==> src/rtl/pwm_capture.sv <==
// PWM receiver: measures high time and period of pwm_in in clk cycles.
// Ports: clk, rst (async low), pwm_in -> high_time, period, valid, stuck, level.
module pwm_capture #(
  parameter int CTR_LEN     = 8,
  parameter int SYNC_STAGES = 2
) (
  input  logic             clk,
  input  logic             rst,
  input  logic             pwm_in,
  output logic [CTR_LEN:0] high_time,
  output logic [CTR_LEN:0] period,
  output logic             valid,
  output logic             stuck,
  output logic             level
);

  typedef enum logic {
    IDLE,
    MEAS
  } state_t;

  localparam logic [CTR_LEN:0] MAX = '1;
  localparam logic [CTR_LEN:0] ONE = {{CTR_LEN{1'b0}}, 1'b1};

  state_t                 state_q, state_d;
  logic [SYNC_STAGES-1:0] sync_q, sync_d;
  logic                   s_prev_q, s_prev_d;
  logic [CTR_LEN:0]       pcnt_q, pcnt_d;
  logic [CTR_LEN:0]       hcnt_q, hcnt_d;
  logic [CTR_LEN:0]       high_q, high_d;
  logic [CTR_LEN:0]       per_q, per_d;
  logic                   valid_q, valid_d;
  logic                   stuck_q, stuck_d;
  logic                   level_q, level_d;
  logic                   s;
  logic                   rise;

  assign s    = sync_q[SYNC_STAGES-1];
  assign rise = s & ~s_prev_q;

  always_comb begin
    sync_d   = {sync_q[SYNC_STAGES-2:0], pwm_in};
    s_prev_d = s;
    state_d  = state_q;
    pcnt_d   = pcnt_q;
    hcnt_d   = hcnt_q;
    high_d   = high_q;
    per_d    = per_q;
    valid_d  = 1'b0;
    stuck_d  = stuck_q;
    level_d  = level_q;

    if (rise) begin
      pcnt_d  = ONE;
      hcnt_d  = ONE;
      stuck_d = 1'b0;
      state_d = MEAS;
      // first rise after IDLE only arms; partial period discarded
      if (state_q == MEAS) begin
        per_d   = pcnt_q;
        high_d  = hcnt_q;
        valid_d = 1'b1;
      end
    end else begin
      if (pcnt_q == MAX) begin
        // no edge within the window: flag and disarm, pcnt holds
        stuck_d = 1'b1;
        level_d = s;
        state_d = IDLE;
      end else begin
        pcnt_d = pcnt_q + ONE;
      end
      if (s && hcnt_q != MAX) begin
        hcnt_d = hcnt_q + ONE;
      end
    end
  end

  always_ff @(posedge clk or negedge rst) begin
    if (!rst) begin
      state_q  <= IDLE;
      sync_q   <= '0;
      s_prev_q <= 1'b0;
      pcnt_q   <= '0;
      hcnt_q   <= '0;
      high_q   <= '0;
      per_q    <= '0;
      valid_q  <= 1'b0;
      stuck_q  <= 1'b0;
      level_q  <= 1'b0;
    end else begin
      state_q  <= state_d;
      sync_q   <= sync_d;
      s_prev_q <= s_prev_d;
      pcnt_q   <= pcnt_d;
      hcnt_q   <= hcnt_d;
      high_q   <= high_d;
      per_q    <= per_d;
      valid_q  <= valid_d;
      stuck_q  <= stuck_d;
      level_q  <= level_d;
    end
  end

  assign high_time = high_q;
  assign period    = per_q;
  assign valid     = valid_q;
  assign stuck     = stuck_q;
  assign level     = level_q;

endmodule

==> config.mk <==
export PLATFORM = ihp-sg13g2
export DESIGN_NAME = pwm_capture
export DESIGN_NICKNAME = d
export VERILOG_FILES = /design/src/rtl/pwm_capture.sv
export SDC_FILE = /design/constraint.sdc
export NUM_CORES = 1
export LEC_CHECK = 0
export BUFFER_PORTS_ARGS = -buffer_cell sg13g2_buf_4
export CAP_MARGIN = 20
export CORE_MARGIN = 20
export CORE_UTILIZATION = 51
export DETAILED_ROUTE_END_ITERATION = 10
export GPL_ROUTABILITY_DRIVEN = 0
export MAX_ROUTING_LAYER = Metal4
export PLACE_DENSITY = 0.88
export SYNTH_ARGS = -nofsm -noshare
export SYNTH_HDL_FRONTEND = slang
export SYNTH_SLANG_ARGS = --single-unit
==> constraint.sdc <==
create_clock -name clk -period 0.9 [get_ports clk]
set_input_delay 0.045 -clock clk [delete_from_list [all_inputs] [get_ports clk]]
set_output_delay 0.045 -clock clk [all_outputs]
set_load 0.03 [all_outputs]
==> Word level (Yosys, flattened, before mapping) <==
Index checks and enable logic that the tools add are counted.
{ "word_totals": {"register_bits": 43, "inputBits": 3, "output_inout_bits": 21, "word_cells": 33} }
{ "op_classes": {"n_addsub": 2, "n_eq_ne": 3, "n_mux": 10, "bitwise": 3, "reduce_logical": 5} }
{ "ops": {"columns": ["op", "n"], "rows": [
  ["$mux 9", 4],
  ["$add 9x1->9 const B", 2],
  ["$eq 9x9->1 const B", 1],
  ["$ne 9x9->1 const B", 1],
  ["$mux 1", 6],
  ["$reduce_and 2->1", 2],
  ["$reduce_bool 2->1", 2],
  ["$ne 2x2->1 const B", 1],
  ["$not 1->1", 2],
  ["$and 1x1->1", 1],
  ["$logic_and 1x1->1", 1]
]} }

==> Longest topological paths before layout <==
{ "logic_depth": {"ltp_word": 4, "ltp_mapped": 5, "depth_no_buf": 4} }

==> Worst setup path before layout <==
OpenSTA, ideal clock, no wires.
{ "synth_path": {"path_type": "reg-to-reg", "start": "register hcnt_q[1]", "end": "register hcnt_q[6]", "arrival_ps": 740, "t_required_ps": 762, "path_slack_ps": 22, "stages_incl_launch_ff": 6, "path_buffers": 1, "period_less_slack_ps": 878, "path_cell_list": "dfrbpq_1 and3_1 buf_2 and2_1 nand4_1 a221oi_1"} }
{ "synth_between": {"elab_chain_cells": 3, "word_cells_on_any_way": 6, "cone_classes": "add/sub (1); eq/ne (1); mux (2); reduce/logical (2)"} }
{ "synth_rtl": {"columns": ["item", "line_no", "rtl"], "rows": [
  ["from (decl)", "29", "logic [CTR_LEN:0] hcnt_q, hcnt_d;"],
  ["from (signal assigned)", "96", "hcnt_q <= hcnt_d;"],
  ["$add 9x1->9 or $ne 9x9->1 (tied branches)", "74, 73", null],
  ["$mux 9 or $logic_and 1x1->1 (tied branches)", "73", "if (s && hcnt_q != MAX) begin"],
  ["$mux 9 or $reduce_bool 2->1 (tied branches)", null, null]
]} }
Several ways; a longest one is shown, not always the timed one. The select of a mux whose other input is x is not followed.
A chain may end at the register's enable or synchronous reset.

==> Worst setup path in the final report <==
{ "layout_path": {"start": "register hcnt_q[3]", "end": "register hcnt_q[0]"} }
{ "layout_between": {"elab_chain_cells": 3} }
{ "layout_rtl": {"columns": ["item", "line_no"], "rows": [
  ["$ne 9x9->1", "73"],
  ["$logic_and 1x1->1", "73"],
  ["$reduce_bool 2->1 (no source line)", null]
]} }
No other way between the ends.

==> results.txt <==
grt ovf: 0
final setup skew: 0.00636 ns
Synthesis Warnings: 1
NetSw: 0.872 mW
WHS: 0.0272 ns
Clock Latency Late Sink: 0.22 ns
total core area: 0.00606 mm²
sequential share of the synthesized area: 0.635
DIE AREA: 0.0146 mm²
Sw Ratio: 0.194
initial antenna violation count: 0
first-pass GRT wire length: 8.78 mm
combinational fraction of design power: 0.157
# nets final: 231
PortBufs: 23
top_reg_cell synth: dfrbpq_1
DR pass1 iterations: 5
area of the multi-input gates: 0.00114 mm²
FP Rows: 20
number of diodes: 0
Int Power: 3.63 mW
tap cells: 0
Syn Nets: 159
Worst Path Required: 1.00 ns
Tmin final: 0.912 ns
final-report hold violation count: 0
Initial DRC Count: 108
Die W: 121 µm
pre-CTS worst setup slack: -0.0337 ns
Least-Margin Pin Slew: 0.192 ns
routed len/inst: 24.5 µm
part of the power in registers: 0.668
Max VDD drop: 5.54 mV
flops & latches, synth: 43
mapped cell area: 0.00332 mm²
DRT Wirelength: 5.67 mm
Hold WC Path Type: in2async
via count: 1,391
Ports: 24
Yosys top cell area share: 0.635
cts bufs inserted: 9
max-fanout violation count: 0
max-cap violation count: 0
Pleak: 151 nW
Final Cycle Share: 1.01
synthesized instance count: 156
clock share of power: 0.175
Slew Limit Fails: 0
violated checks: setup timing
vias in the first global route: 1,367
Crit Path Max Fanout: 6
Rel. slew slack: 0.924
H-tree Lvls: 3
average size of a mapped cell: 21.3 µm²
GRT Overall Usage: 0.0782
clock-pin slew on the worst setup and hold paths: 0.04 ns
DP Area: 0.00385 mm²
Chip Height: 121 µm
fmax: 1.10 GHz
fill count: 276
post-route ant nets: 0
nature of the critical path startpoint: flip-flop
CTS tree: built
worst reg2reg startpoint: hcnt_q[3]$_DFFE_PN0P_
RSZ-0062 raised after global routing: true
Worst EP arrival: 1.01 ns
Initial Util: 0.548
kind of critical path: reg2reg
largest net degree at the start of global routing: 9
register area: 0.00211 mm²
finished layout cell area: 0.00412 mm²
Final setup viols: 4
Netlist cell types: 25
ranking of synthesized cells by area: dfrbpq_1 63%, mux2_1 8.7%, a21oi_1 3.8%
CTS root buf: buf_4
clock sink count: 43
status: finished, violations left
DRC Markers: 0
pwr dens: 1090 mW/mm²
Yosys top cell by area: dfrbpq_1
fraction of layout cells with a size suffix above 1: 0.225
Final HPWL DP: 4.35 mm
Synth-to-Final Area Change: 24.3%
Max Root-Sink Buffers: 2
Via density: 6.02
Worst setup EP type: flip-flop
final worst slack: -0.0117 ns
CP startpoint: hcnt_q[3]$_DFFE_PN0P_
[layer usage]
layer / track usage / routed length [µm] / up-vias
Metal1: - / - / 736
Metal2: 0.160 / 3290 / 611
Metal3: 0.0756 / 2180 / 44
Metal4: 0 / 195 / 0
Metal5: - / 0 / -
[sequential cells by signal, indices dropped and copies added, names as in the netlist]
register	count
pcnt_q	9
sync_q	2
stuck	1
period	9
level	1
state_q	1
valid	1
hcnt_q	9
high_time	9
s_prev_q	1
[cells by family after synthesis]
family                 synth area share
multiplexers                     0.0935
AO/OA/AOI/OAI                    0.0694
AND/OR/NAND/NOR                   0.167
flip-flops                        0.635
XOR/XNOR                        0.00875
buffers and inverters            0.0262
[stage by stage]
step,instances,power (mW),util,TNS [ns]
floorplan,156,3.39,-,0
global route,231,4.66,0.681,-1.30
detailed placement,209,3.73,0.636,-0.179
CTS,224,4.52,0.667,0
global placement,209,3.68,0.636,0
finish,231,4.50,0.681,-0.0177
[worst paths after layout]
check	to	depth (start not counted)	slack (ns)
setup / recovery	hcnt_q[0]$_DFFE_PN0P_	5	-0.01
hold / removal	high_time[4]$_DFFE_PN0P_	1	0.03
setup reg to reg	hcnt_q[0]$_DFFE_PN0P_	5	-0.01
hold reg to reg	sync_q[1]$_DFF_PN0_	0	0.21
max in group asynchronous	hcnt_q[0]$_DFFE_PN0P_	3	0.56
min in group clk	sync_q[1]$_DFF_PN0_	0	0.21
[placed cells by master, fill, tap and decap left out]
master          n
nand2_1         9
nor2_2          2
a21oi_1        13
buf_4          34
nor2_1         10
and3_2          1
nor3_2          1
a21oi_2         1
and2_2          1
and4_1          3
nor3_1          3
nand4_1         6
xor2_1          1
mux2_2          1
dfrbpq_2        1
nand2b_1        6
mux2_1         16
o21ai_1         7
nor2b_2         1
buf_1          33
a21o_1          2
xnor2_1         1
nor2b_1         2
nand3_1         8
and4_2          1
or4_1           1
a221oi_1        1
buf_2           8
and2_1          5
inv_1           9
dlygate4sd3_1   1
dfrbpq_1       42
[cell type report]
cell class | instances | area share
Clock buffer | 9 | 0.0317
Clock inverter | 5 | 0.00660
Inverter | 4 | 0.00528
Multi-Input combinational cell | 103 | 0.278
Sequential cell | 43 | 0.511
Timing Repair Buffer | 67 | 0.168
[cells in the mapped netlist (6+ instances only)]
master     n
a21oi_1   14
dfrbpq_1  43
nand2_1    9
nor2_1    11
and2_1     6
o21ai_1    7
nand3_1    8
nand4_1    6
mux2_1    16
nand2b_1   6
[what timing repair did]
item / CTS / global route
gates resized for setup: 4 / 12
setup buffers: 0 / 7
setup endpoints to repair: 13 / 34
endpoints found under the hold margin: 1 / 0
pin swaps: 1 / 12
hold buffers: 1 / 0
[power groups by stage]
stage	registers (mW)	logic, mW	clock network [mW]
3_3_place_gp	3.02	0.665	0
5_1_grt	3.02	0.760	0.883
4_1_cts	3.01	0.704	0.811
3_5_place_dp	3.04	0.694	0
6_report	3.01	0.707	0.790
2_1_floorplan	3.17	0.218	0
[critical path, cell delays in order, from the launching register on]
cell	delay, ns
dfrbpq_1	0.19
nand4_1	0.17
nor2_2	0.17
buf_2	0.13
a21oi_1	0.07
nor2_1	0.06
Power figures use the tool's default switching activity.
